--- src/rtl/imem_pkg.sv ---
// Shared types and constants for the instruction-memory responder: FSM state
// encoding, the fault NOP and the ROM image.
package imem_pkg;

  typedef enum logic [1:0] {
    IDLE = 2'd0,
    WAIT = 2'd1,
    RESP = 2'd2
  } imem_state_t;

  localparam logic [31:0] NOP_INSTR = 32'hD503201F;

  localparam int ROM_INIT_WORDS = 64;

  // Word i holds 32'hE3A0_0000 + i, so every entry is distinct and easy to predict.
  localparam logic [31:0] ROM_INIT [ROM_INIT_WORDS] = '{
    32'hE3A00000, 32'hE3A00001, 32'hE3A00002, 32'hE3A00003, 32'hE3A00004, 32'hE3A00005, 32'hE3A00006, 32'hE3A00007,
    32'hE3A00008, 32'hE3A00009, 32'hE3A0000A, 32'hE3A0000B, 32'hE3A0000C, 32'hE3A0000D, 32'hE3A0000E, 32'hE3A0000F,
    32'hE3A00010, 32'hE3A00011, 32'hE3A00012, 32'hE3A00013, 32'hE3A00014, 32'hE3A00015, 32'hE3A00016, 32'hE3A00017,
    32'hE3A00018, 32'hE3A00019, 32'hE3A0001A, 32'hE3A0001B, 32'hE3A0001C, 32'hE3A0001D, 32'hE3A0001E, 32'hE3A0001F,
    32'hE3A00020, 32'hE3A00021, 32'hE3A00022, 32'hE3A00023, 32'hE3A00024, 32'hE3A00025, 32'hE3A00026, 32'hE3A00027,
    32'hE3A00028, 32'hE3A00029, 32'hE3A0002A, 32'hE3A0002B, 32'hE3A0002C, 32'hE3A0002D, 32'hE3A0002E, 32'hE3A0002F,
    32'hE3A00030, 32'hE3A00031, 32'hE3A00032, 32'hE3A00033, 32'hE3A00034, 32'hE3A00035, 32'hE3A00036, 32'hE3A00037,
    32'hE3A00038, 32'hE3A00039, 32'hE3A0003A, 32'hE3A0003B, 32'hE3A0003C, 32'hE3A0003D, 32'hE3A0003E, 32'hE3A0003F
  };

endpackage

--- src/rtl/imem_responder_if.sv ---
// Fetch address interface between the fetch stage (master) and the
// instruction memory (slave).
interface imem_responder_if #(
  parameter int N = 64
) ();
  // Both channels use valid/ready: a transfer occurs on a rising edge where
  // valid && ready; valid may not drop and its payload may not change until
  // that transfer happens, while ready may change freely.
  logic         req_valid;
  logic         req_ready;
  logic [N-1:0] req_addr;
  logic         rsp_valid;
  logic         rsp_ready;
  logic [31:0]  rsp_instr;
  logic         rsp_fault;

  modport master (
    output req_valid, req_addr, rsp_ready,
    input  req_ready, rsp_valid, rsp_instr, rsp_fault
  );

  modport slave (
    input  req_valid, req_addr, rsp_ready,
    output req_ready, rsp_valid, rsp_instr, rsp_fault
  );
endinterface

--- src/rtl/imem_rom.sv ---
// Combinational instruction ROM: word index in, instruction word and an
// in-range flag out. The range compare uses every index bit so nothing wraps.
module imem_rom
  import imem_pkg::*;
#(
  parameter int ROM_WORDS = 64,
  parameter int IW        = 62
) (
  input  logic [IW-1:0] i_index,
  output logic [31:0]   o_data,
  output logic          o_in_range
);

  always_comb begin
    o_in_range = (i_index < IW'(ROM_WORDS));
    o_data     = '0;
    if (o_in_range && (i_index < IW'(ROM_INIT_WORDS))) begin
      o_data = ROM_INIT[i_index[5:0]];
    end
  end

endmodule

--- src/rtl/imem_responder.sv ---
// Instruction-memory responder: accepts a fetch address, waits LAT states,
// then presents the ROM word (or a NOP with a fault flag) until it is taken.
module imem_responder
  import imem_pkg::*;
#(
  parameter int N         = 64,
  parameter int ROM_WORDS = 64,
  parameter int LAT       = 2
) (
  input  logic              clk,
  input  logic              reset,
  imem_responder_if.slave   bus,
  output imem_state_t       o_dbg_state
);

  localparam logic [3:0] LAT_CNT = 4'(LAT);

  imem_state_t  r_state;
  logic [3:0]   r_cnt;
  logic [N-1:0] r_addr;
  logic         r_rsp_valid;
  logic [31:0]  r_rsp_instr;
  logic         r_rsp_fault;

  logic [31:0]  w_rom_data;
  logic         w_in_range;
  logic         w_fault;
  logic         w_req_ready;

  imem_rom #(
    .ROM_WORDS (ROM_WORDS),
    .IW        (N - 2)
  ) u_rom (
    .i_index    (r_addr[N-1:2]),
    .o_data     (w_rom_data),
    .o_in_range (w_in_range)
  );

  assign w_fault     = (r_addr[1:0] != 2'b00) || !w_in_range;
  assign w_req_ready = (r_state == IDLE) || ((r_state == RESP) && bus.rsp_ready);

  assign bus.req_ready = w_req_ready;
  assign bus.rsp_valid = r_rsp_valid;
  assign bus.rsp_instr = r_rsp_instr;
  assign bus.rsp_fault = r_rsp_fault;
  assign o_dbg_state   = r_state;

  // WAIT always ends with the cycle that registers the ROM word, so the counter
  // starts at LAT: the response appears LAT+1 edges after acceptance for any LAT.
  always_ff @(posedge clk or negedge reset) begin
    if (!reset) begin
      r_state     <= IDLE;
      r_cnt       <= '0;
      r_addr      <= '0;
      r_rsp_valid <= 1'b0;
      r_rsp_instr <= '0;
      r_rsp_fault <= 1'b0;
    end else begin
      case (r_state)
        IDLE: begin
          if (bus.req_valid) begin
            r_addr  <= bus.req_addr;
            r_cnt   <= LAT_CNT;
            r_state <= WAIT;
          end
        end
        WAIT: begin
          if (r_cnt == 4'd0) begin
            r_rsp_valid <= 1'b1;
            r_rsp_fault <= w_fault;
            r_rsp_instr <= w_fault ? NOP_INSTR : w_rom_data;
            r_state     <= RESP;
          end else begin
            r_cnt <= r_cnt - 4'd1;
          end
        end
        RESP: begin
          if (bus.rsp_ready) begin
            r_rsp_valid <= 1'b0;
            if (bus.req_valid) begin
              r_addr  <= bus.req_addr;
              r_cnt   <= LAT_CNT;
              r_state <= WAIT;
            end else begin
              r_state <= IDLE;
            end
          end
        end
        default: r_state <= IDLE;
      endcase
    end
  end

endmodule

--- src/flat_wrapper.sv ---
// flat-port wrapper written by rule: the top's interface ports become plain ports
module imem_responder_flat import imem_pkg::*;
#(
  parameter int N         = 64,
  parameter int ROM_WORDS = 64,
  parameter int LAT       = 2
)
  (clk, reset, o_dbg_state, bus_req_valid, bus_req_addr, bus_rsp_ready, bus_req_ready, bus_rsp_valid, bus_rsp_instr, bus_rsp_fault);
  imem_responder_if #(.N(N)) bus_i ();
  input  logic clk;
  input  logic reset;
  output imem_state_t o_dbg_state;
  input wire logic [$bits(bus_i.req_valid)-1:0] bus_req_valid;
  input wire logic [$bits(bus_i.req_addr)-1:0] bus_req_addr;
  input wire logic [$bits(bus_i.rsp_ready)-1:0] bus_rsp_ready;
  output wire logic [$bits(bus_i.req_ready)-1:0] bus_req_ready;
  output wire logic [$bits(bus_i.rsp_valid)-1:0] bus_rsp_valid;
  output wire logic [$bits(bus_i.rsp_instr)-1:0] bus_rsp_instr;
  output wire logic [$bits(bus_i.rsp_fault)-1:0] bus_rsp_fault;
  assign bus_i.req_valid = bus_req_valid;
  assign bus_i.req_addr = bus_req_addr;
  assign bus_i.rsp_ready = bus_rsp_ready;
  assign bus_req_ready = bus_i.req_ready;
  assign bus_rsp_valid = bus_i.rsp_valid;
  assign bus_rsp_instr = bus_i.rsp_instr;
  assign bus_rsp_fault = bus_i.rsp_fault;
  imem_responder #(.N(N), .ROM_WORDS(ROM_WORDS), .LAT(LAT)) u_core (.clk(clk), .reset(reset), .bus(bus_i), .o_dbg_state(o_dbg_state));
endmodule
--- config.mk ---
export PLATFORM = asap7
export DESIGN_NAME = imem_responder_flat
export DESIGN_NICKNAME = d
export VERILOG_FILES = /design/src/rtl/imem_pkg.sv /design/src/rtl/imem_responder_if.sv /design/src/rtl/imem_rom.sv /design/src/rtl/imem_responder.sv /design/src/flat_wrapper.sv
export SDC_FILE = /design/constraint.sdc
export NUM_CORES = 1
export LEC_CHECK = 0
export ABC_AREA = 1
export CELL_PAD_IN_SITES_DETAIL_PLACEMENT = 1
export CELL_PAD_IN_SITES_GLOBAL_PLACEMENT = 2
export CORE_MARGIN = 1.5
export CORE_UTILIZATION = 29
export CORNER = TC
export DETAILED_ROUTE_END_ITERATION = 10
export DONT_BUFFER_PORTS = 1
export PLACE_DENSITY = 0.62
export SYNTH_ARGS = -nofsm -noshare
export SYNTH_HDL_FRONTEND = slang
export SYNTH_SLANG_ARGS = --single-unit
--- constraint.sdc ---
# times in ps, capacitances in fF
create_clock -name clk -period 295 [get_ports clk]
set_input_delay 44.25 -clock clk [delete_from_list [all_inputs] [get_ports clk]]
set_output_delay 44.25 -clock clk [all_outputs]
set_load 5 [all_outputs]
## Word-level counts from Yosys, hierarchy flattened

Memory sizes are Yosys's and may differ from the RTL's.
Index checks and enable logic that the tools add are counted.

| storage, ports and cells | value |
|---|---|
| flip-flop bits (word level) | 104 |
| ROM bits | 2048 |
| output and inout bits | 37 |
| word-level logic and storage cells | 51 |
| memories | 1 |

| operators by class | value |
|---|---|
| $add $sub $neg | 1 |
| $lt $le $gt $ge | 2 |
| equal/unequal tests | 6 |
| mux-type cells | 19 |
| bitwise operators | 1 |
| reduce and logical (&&, ||, !) cells | 15 |

Memories:

| memory | depth | width | rd ports | clocked after memory_dff | write ports | line | text |
|---|---|---|---|---|---|---|---|
| (name not given) | 64 | 32 | 1 | 0 | 0 | imem_rom.sv:18 | `o_data = ROM_INIT[i_index[5:0]];` |

Operators with widths:

| cell | number |
|---|---|
| $mux W32 | 4 |
| $mux W64 | 2 |
| $pmux W64 S2 | 1 |
| $lt A62 B7 Y1 const B | 1 |
| $mux W4 | 3 |
| $pmux W4 S3 | 1 |
| $reduce_and A3 Y1 | 3 |
| $ge A7 B7 Y1 const B | 1 |
| $not A6 Y7 | 1 |
| $mux W2 | 3 |
| $ne A2 B2 Y1 const B | 3 |
| $pmux W2 S3 | 1 |
| $reduce_bool A2 Y1 | 3 |
| $logic_not A4 Y1 | 1 |
| $reduce_and A2 Y1 | 2 |
| $sub A4 B1 Y4 const B | 1 |
| $mux W1 | 3 |
| $reduce_bool A3 Y1 | 1 |
| $eq A2 B1 Y1 const B | 1 |
| $eq A2 B2 Y1 const B | 1 |
| $logic_not A2 Y1 | 1 |
| $logic_or A1 B1 Y1 | 2 |
| $ne A2 B1 Y1 const B | 1 |
| $pmux W1 S2 | 1 |
| other kinds (2) | 2 |

## Longest topological paths before layout

Gate-level depths: netlist of the first run.

| depth | value |
|---|---|
| word-level depth | 6 |
| gate-level depth with buffers | 8 |
| gate-level depth less buffers | 7 |

## By module

Synthesis of the first run repeated with hierarchy kept, for this count alone.

| unflattened totals | value |
|---|---|
| cell total of the unflattened synthesis | 598 |
| area, all modules | 82.056 µm² |

Modules (own cells, without submodules):

| module | times used | cells an instance | area an instance (µm²) | sequential area each (µm²) |
|---|---|---|---|---|
| imem_responder | 1 | 504 | 74.431 | 39.424 |
| imem_rom | 1 | 94 | 7.625 | 0.000 |

## Least setup slack after synthesis of the first run

Ideal clock, no wire load.

| timing | value |
|---|---|
| kind | register to register |
| start point | register u_core.r_state[0], in the netlist u_core.o_dbg_state[0] |
| end point | register u_core.r_addr[0] |
| library setup time | 18.7 ps |
| arrival time | 246.6 ps |
| data required time | 276.3 ps |
| setup slack | 29.6 ps |
| stages on the path, launching flop included | 9 |
| period minus slack after synthesis | 265.4 ps |
| cells stage by stage | DFFASRHQNx1 INVx3 AO21x2 INVx4 NAND2x2 INVx6 BUFx12f BUFx12f AO21x2 |

| on the way | value |
|---|---|
| cells in the longest elaborated chain, start to end | 3 |
| elaborated cells between the ends (all ways) | 6 |

RTL lines:

| item | line | text |
|---|---|---|
| start, declared | imem_responder.sv:18 | `imem_state_t r_state;` |
| start signal, assigned | imem_responder.sv:52 | `r_state <= IDLE;` |
| start signal, assigned | imem_responder.sv:64 | `r_state <= WAIT;` |
| start signal, assigned | imem_responder.sv:72 | `r_state <= RESP;` |
| $eq A2 B2 Y1 or $logic_not A2 Y1 (tied branches) | imem_responder.sv:59 | `case (r_state)` |
| $ne A2 B2 Y1 (no line) or $reduce_bool A2 Y1 (tied branches) | - |  |
| $reduce_and A2 Y1 (no line) | - |  |
| end signal, assigned | imem_responder.sv:62 | `r_addr <= bus.req_addr;` |
| end signal, assigned | imem_responder.sv:81 | `r_addr <= bus.req_addr;` |
| end, declared | imem_responder.sv:20 | `logic [N-1:0] r_addr;` |

Several ways; a longest one is shown, not always the timed one.
A chain may end at the register's enable or synchronous reset.

## Worst setup path after layout of the first run

| timing | value |
|---|---|
| start point | register u_core.r_state[1], in the netlist u_core.o_dbg_state[1] |
| end point | register u_core.r_addr[47] |

The elaborated chain is that of the path after synthesis.

==> results of run 1 <==
-- final cells by class --
class / instances / area [um^2] / area share [%]
multi-input cells: 282 / 26.0 / 33.1
repair inverters: 1 / 0.0875 / 0.111
clock inverters: 2 / 0.146 / 0.185
repair buffers: 147 / 12.1 / 15.4
clock buffers: 13 / 1.55 / 1.97
inverters: 23 / 1.22 / 1.56
flip-flops and latches: 80 / 30.3 / 38.6
well taps: 106 / 3.09 / 3.93
tie cells: 94 / 4.11 / 5.23
-- per-stage QoR --
stage | instances | TNS [ps] | setup slack (ps) | utilization [%]
after global routing | 748 | -0.756 | -0.756 | 37.8
after CTS | 735 | 0 | 4.48 | 37.0
after floorplan | 517 | 0 | 29.6 | -
after detailed placement | 599 | 0 | 25.4 | 31.9
after global placement | 599 | 0 | 29.4 | 31.9
final | 748 | 0 | 10.3 | 37.8
-- power by group through the flow --
stage	combinational (mW)	clock, mW	sequential [mW]
floorplan	0.709	0	0.692
global placement	0.731	0	0.725
detailed placement	0.738	0	0.725
CTS	0.884	0.211	0.716
global route	0.966	0.221	0.725
finish	0.916	0.206	0.710
-- worst register-to-register path: cells and delay by family, from the launching register on --
kind            cells  stage delay [ps]
compound gates      2               43
buf+inv             5              104
flops               1               78
simple gates        2               45
-- path summary, 6_finish.rpt --
check	cells after the start	endpoint	startpoint	slack, ps
worst max-delay path	9	u_core.r_addr[47]$_DFFE_PN0P_	u_core.o_dbg_state[1]$_DFFE_PN0P_	10
worst min-delay path	3	u_core.r_addr[6]$_DFFE_PN0P_	bus_req_addr[6]	11
worst max register to register	9	u_core.r_addr[47]$_DFFE_PN0P_	u_core.o_dbg_state[1]$_DFFE_PN0P_	10
worst min register to register	1	u_core.bus.rsp_instr[30]$_DFFE_PN0P_	u_core.bus.rsp_instr[30]$_DFFE_PN0P_	56
max in group asynchronous	3	u_core.r_addr[39]$_DFFE_PN0P_	reset	227
min in group asynchronous	3	u_core.bus.rsp_valid$_DFFE_PN0P_	reset	14
-- metal layers --
metal	up-vias	routed length, um	GRT usage, %
M1	1648	-	-
M2	2318	591	12.4
M3	157	676	10.9
M4	65	77	1.82
M5	0	61	2.28
M6	0	0	0
M7	-	0	0
-- cell usage in the layout (no fill, tap or decap) --
cell | Yosys | routed
AO21x1 | 48 | 48
BUFx8 | 0 | 3
TIELOx1 | 1 | 14
INVx8 | 0 | 1
TIEHIx1 | 1 | 80
INVx3 | 1 | 3
INVx1 | 19 | 19
BUFx3 | 1 | 9
OAI21x1 | 13 | 13
AO21x2 | 21 | 21
AOI21x1 | 6 | 6
BUFx2 | 29 | 129
BUFx6f | 5 | 1
AND2x2 | 12 | 12
BUFx12f | 3 | 5
OR3x1 | 2 | 2
AND3x1 | 6 | 6
BUFx4f | 0 | 2
DFFASRHQNx1 | 80 | 80
BUFx4 | 0 | 10
BUFx10 | 0 | 1
NAND2x2 | 2 | 2
NOR3x1 | 1 | 1
NAND2x1 | 72 | 72
NAND3x1 | 4 | 4
OA21x2 | 1 | 1
NOR2x1 | 94 | 94
INVx4 | 2 | 3
-- cells by family (layout without fill, tap and decap cells) --
family	after synthesis	in the layout
other	2	94
AOI/OAI and AO/OA	89	89
and+or+nand+nor	193	193
DFF	80	80
buffers and inverters	61	186
-- timing repair --
action                                  CTS  global route
hold buffers                            121             8
setup buffers                             0             3
endpoints found under the setup margin    0            42
hold endpoints to repair                145             9
-- state kept, by name (all words and copies together) (netlist names) --
name / count
u_core.o_dbg_state: 2
u_core.r_cnt: 4
u_core.r_addr: 64
u_core.bus.rsp_valid: 1
u_core.bus.rsp_instr: 9
==> run summary, run 1 <==
WP data arrival = 333 ps
largest family of logic cells by synthesized area = simple AND/OR/NAND/NOR gates
Critical Setup Path Class = reg2reg
CP Max Fanout = 17
sequential power share = 38.8%
Filler cells = 1,284
post-route cell area = 78.6 um^2
H-tree depth = 3
Core ar. = 208 um^2
boundary pin count = 105
CTS tree = done
Row Count = 53
Hold WS = 11.1 ps
Clock Latency Late Sink = 64 ps
Post-synth top cells = NOR2x1 (94), DFFASRHQNx1 (80), NAND2x1 (72)
initial core utilization = 29.5%
Worst Tran Pin Value = 150 ps
slowest stage cell, crit path = DFFASRHQNx1
vias in the first global route = 4,209
adder-cell share of the synthesized area = 0%
final setup violation count = 0
share of layout cells above drive strength 1 = 31.6%
Final Max Tran Viols = 0
final hold violation count = 0
top cells by area, synth = DFFASRHQNx1 (49%), NOR2x1 (13%), NAND2x1 (10%)
largest delay contributor family on the critical path = buffers and inverters
antenna-violating nets left = 0
Max Buffers Root-to-Sink = 2
initial DRC count = 65
Hold WC Path Type = in2reg
Crit. End Element = register
Nets = 706
Worst Path Required = 343 ps
maximum vdd drop = 5.99 mV
most frequent CP cell = INVx4
Final Power = 1.83 mW
sequential share of the synthesized area = 49.4%
Cell variety after synth = 24
ys flop type = DFFASRHQNx1
PwrDens = 23,300 nW/um^2
count leader, synth = NOR2x1
first-pass GRT wire length = 2.16 mm
synthesized-area fraction occupied by xor and xnor cells = 0%
crit path buf inv count = 5
relative slew slack = 53.2%
Residual DRC = 0
Post-Syn Area = 61.4 um^2
GRT Overall Usage = 5.58%
Compound-Gate Fraction of Synth Area = 14.1%
Routed WL = 1.41 mm
I/O Buffers = 0
ant diodes = 0
DR vias = 4,188
Leakage = 49.6 nW
fraction of registers with async set/reset = 100%
final worst path period share = 96.5%
Synth top area share = 49.4%
Net Switching = 0.754 mW
Mapped Cells = 425
CTS sink cnt = 80
Syn-to-layout area delta = 28.2%
area post-placement = 66.3 um^2
Clock power frac = 11.2%
YS warnings = 1
DR pass1 iterations = 3
die width = 17.5 um
GR Overflow Total = 0
simple-gate area share of the yosys netlist = 28.3%
Die Span Y = 17.5 um
MaxCap Viol Count = 0
Root Driver = BUFx4
Via density = 5.60
leading area contributor after synthesis = DFFASRHQNx1
Pint = 1.08 mW
Yosys reg bits = 80
Sw Share = 41.1%
CP max stage delay = 78 ps
worst-path cell chain = INVx4 -> AO21x2 -> INVx4 -> NAND2x2 -> INVx8 -> BUFx12f -> NOR2x1 -> AO21x1 -> BUFx2
Mean Syn Cell Area = 0.144 um^2
Post-DP HPWL = 1.02 mm
clock transition at the registers of the reported paths = 24 ps
Max Freq = 3510 MHz
Setup crit start kind = register
WL per Instance = 1.88 um
min Tclk post-route = 285 ps
run status = completed
Gate power share = 50.0%
die area = 308 um^2
RD Place Congestion = 0.516
clk_skew = 4.44 ps
total CTS buffers = 9
largest net degree at the start of global routing = 81
Power figures use the tool's default switching activity.
==> inputs of run 2 (changes only) <==
- SYNTH_HIERARCHICAL: not set -> 1
- SYNTH_MINIMUM_KEEP_SIZE: not set -> 0
==> run summary, run 2 <==
worst r2r src = u_core/r_addr[59]$_DFFE_PN0P_
ant diodes = 0 (unchanged)
Synth top area share = 48.0% (-1.4 points)
Hold WC Path Type = in2async
Post-synth top cells = OAI21x1 (136), INVx1 (118), NAND2x1 (105)
Max Buffers Root-to-Sink = 2 (unchanged)
Cell variety after synth = 23 (-4.2%)
CP max stage delay = 67 ps (-11 ps)
Mapped Cells = 598 (+41%)
Crit. End Element = register
CP Max Fanout = 5 (-12)
share of layout cells above drive strength 1 = 29.4% (-2.2 points)
antenna-violating nets left = 0 (unchanged)
GRT Overall Usage = 5.30% (-0.28 points)
worst-path cell chain = INVx1 -> NOR2x1 -> NAND2x1 -> NOR2x1 -> NAND2x1 -> NOR2x1 -> NAND2x2 -> INVx3 -> AND3x4 -> AND2x4 -> OAI21x1
first-pass GRT wire length = 2.70 mm (+25%)
fraction of registers with async set/reset = 100% (unchanged)
RD Place Congestion = 0.512 (-0.87%)
Core ar. = 277 um^2 (+33%)
Mean Syn Cell Area = 0.137 um^2 (-4.9%)
relative slew slack = 45.9% (-7.2 points)
die width = 19.8 um (+13%)
Syn-to-layout area delta = 29.4%
Die Span Y = 19.8 um (+13%)
Filler cells = 1,778 (+38%)
I/O Buffers = 0 (unchanged)
PwrDens = 20,500 nW/um^2 (-12%)
WL M2 = 624 um (+5.6%)
Post-Syn Area = 82.1 um^2 (+34%)
slowest stage cell, crit path = DFFASRHQNx1
Post-DP HPWL = 1.19 mm (+18%)
placed cells = 861 (+44%)
boundary pin count = 105 (unchanged)
maximum vdd drop = 3.58 mV (-40%)
Max Freq = 3490 MHz (-0.66%)
DR pass1 iterations = 3 (unchanged)
leading area contributor after synthesis = DFFASRHQNx1
sequential share of the synthesized area = 48.0% (-1.4 points)
commonest non-fill, non-tap cell in the layout = OAI21x1
final hold violation count = 0 (unchanged)
initial core utilization = 29.7% (+0.15 points)
setup tns final = 0 ps (unchanged)
WL per Instance = 1.62 um (-14%)
crit path buf inv count = 2 (-3)
Nets = 965 (+37%)
WL M4 = 116 um (+51%)
Setup WS pre-CTS = -12.0 ps (-37.4 ps)
vias in the first global route = 5,676 (+35%)
count leader, synth = OAI21x1
initial DRC count = 92 (+42%)
most frequent cells in the layout = OAI21x1 (136), BUFx2 (135), INVx1 (117)
RSZ-0062 raised after global routing = true
Worst Path Required = 343 ps (about the same)
R2R Path End = u_core/bus.rsp_instr[28]$_DFFE_PN0P_
top cells by area, synth = DFFASRHQNx1 (48%), OAI21x1 (19%), NAND2x1 (11%)
Worst Tran Pin Value = 173 ps (+23.2 ps)
Final Power = 2.17 mW (+19%)
Row Count = 61 (+15%)
Layout Cells excl Fill = 1,024 (+37%)
total CTS buffers = 9 (unchanged)
setup ws final = 8.36 ps (-1.90 ps)
CTS tree = done
WP data arrival = 335 ps (+2 ps)
DR vias = 5,436 (+30%)
clk_skew = 5.94 ps (+1.50 ps)
most frequent CP cell = NOR2x1
largest delay contributor family on the critical path = simple AND/OR/NAND/NOR gates
post-route cell area = 106 um^2 (+35%)
GR Overflow Total = 0 (unchanged)
Hold WS = 1.39 ps (-9.67 ps)
r2r worst-path depth = 11 (+2)
final worst path period share = 97.2% (+0.64 points)
Via density = 5.31 (-5.2%)
M3 WL = 834 um (+23%)
Leakage = 73.9 nW (+49%)
final core occ = 38.4% (+0.54 points)
Most flops, register = u_core/r_addr
MaxCap Viol Count = 0 (unchanged)
Clock Latency Late Sink = 68 ps (+4 ps)
min Tclk post-route = 287 ps (+1.90 ps)
die area = 393 um^2 (+28%)
run status = completed
Setup crit start kind = register
Routed WL = 1.66 mm (+18%)
Yosys reg bits = 104 (+30%)
H-tree depth = 3 (unchanged)
Worst R2R Setup Slack = 8 ps (-2 ps)
largest net degree at the start of global routing = 105 (+30%)
final setup violation count = 0 (unchanged)
ys flop type = DFFASRHQNx1
clock transition at the registers of the reported paths = 33 ps (+9 ps)
Root Driver = BUFx4
max reg flops = 64 (unchanged)
CTS sink cnt = 104 (+30%)
Final Max Tran Viols = 0 (unchanged)
YS warnings = 34 (+33)
Critical Setup Path Class = reg2reg
Residual DRC = 0 (unchanged)
area post-placement = 92.8 um^2 (+40%)
==> run 2: changes by cell type in the layout (fill, tap and decap cells not counted), moves of 6 or more <==
cell	before	now
BUFx2	129	135
AO21x2	21	1
NAND2x1	72	102
AO21x1	48	1
BUFx3	9	78
TIEHIx1	80	104
NOR2x1	94	46
DFFASRHQNx1	80	104
OAI21x1	13	136
INVx1	19	117
==> run 2: layer usage <==
metal  global-route usage, %  vias to the layer above  share of wire [%]
M1                         -                     2248                  -
M2                      10.7                     2951                 38
M3                      11.1                      171                 50
M4                      2.04                       66                7.0
M5                      2.05                        0                4.8
M6                         0                        0                  0
M7                         0                        -                  0
==> run 2: kinds of logic after synthesis <==
group,share of synthesized area [%]
AOI/OAI and AO/OA,20.1
and+or+nand+nor,19.2
buffers and inverters,12.4
xor gates and xnor gates,0.195
other,0.107
DFF,48.0
==> run 2: how the worst max path moves through the flow <==
stage                                        from                              endpoint  slack, ps  cells after the start
floorplan           u_core/r_addr[59]$_DFFE_PN0P_   u_core/bus.rsp_instr[1]$_DFFE_PN0P_         -7                     12
global placement    u_core/r_addr[59]$_DFFE_PN0P_      u_core/bus.rsp_fault$_DFFE_PN0P_         -8                     11
detailed placement  u_core/r_addr[59]$_DFFE_PN0P_      u_core/bus.rsp_fault$_DFFE_PN0P_        -12                     11
CTS                 u_core/r_addr[59]$_DFFE_PN0P_  u_core/bus.rsp_instr[29]$_DFFE_PN0P_          1                     12
global route        u_core/r_addr[59]$_DFFE_PN0P_  u_core/bus.rsp_instr[21]$_DFFE_PN0P_        -11                     12
finish              u_core/r_addr[59]$_DFFE_PN0P_  u_core/bus.rsp_instr[28]$_DFFE_PN0P_          8                     11
==> run 2: worst register-to-register path, delay by kind of cell, from the launching register on <==
family          cells  stage delay [ps]
simple gates        8              161
flops               1               67
buf+inv             2               29
compound gates      1               11
==> run 2: final cells by class <==
| class | count | area (um^2) | area share, % |
|---|---|---|---|
| sequential | 104 | 39.4 | 37.1 |
| clock buffer | 12 | 1.24 | 1.17 |
| tap | 122 | 3.56 | 3.35 |
| tie | 123 | 5.38 | 5.07 |
| multi-input combinational | 321 | 33.2 | 31.3 |
| inverter | 120 | 5.37 | 5.05 |
| clock inverter | 4 | 0.350 | 0.330 |
| timing repair buffer | 218 | 17.7 | 16.6 |
==> run 2: power breakdown <==
group	leakage, nW	internal (mW)	switching (mW)
combinational	54.6	0.447	0.715
clock	1.86	0.0802	0.143
sequential	17.5	0.676	0.110
==> run 2: timing repair <==
action | in CTS | in global routing
gates cloned | 1 | 1
endpoints found under the setup margin | 20 | 32
hold buffers | 134 | 0
hold endpoints to repair | 174 | 0
pin swaps | 2 | 1
setup buffers | 4 | 7
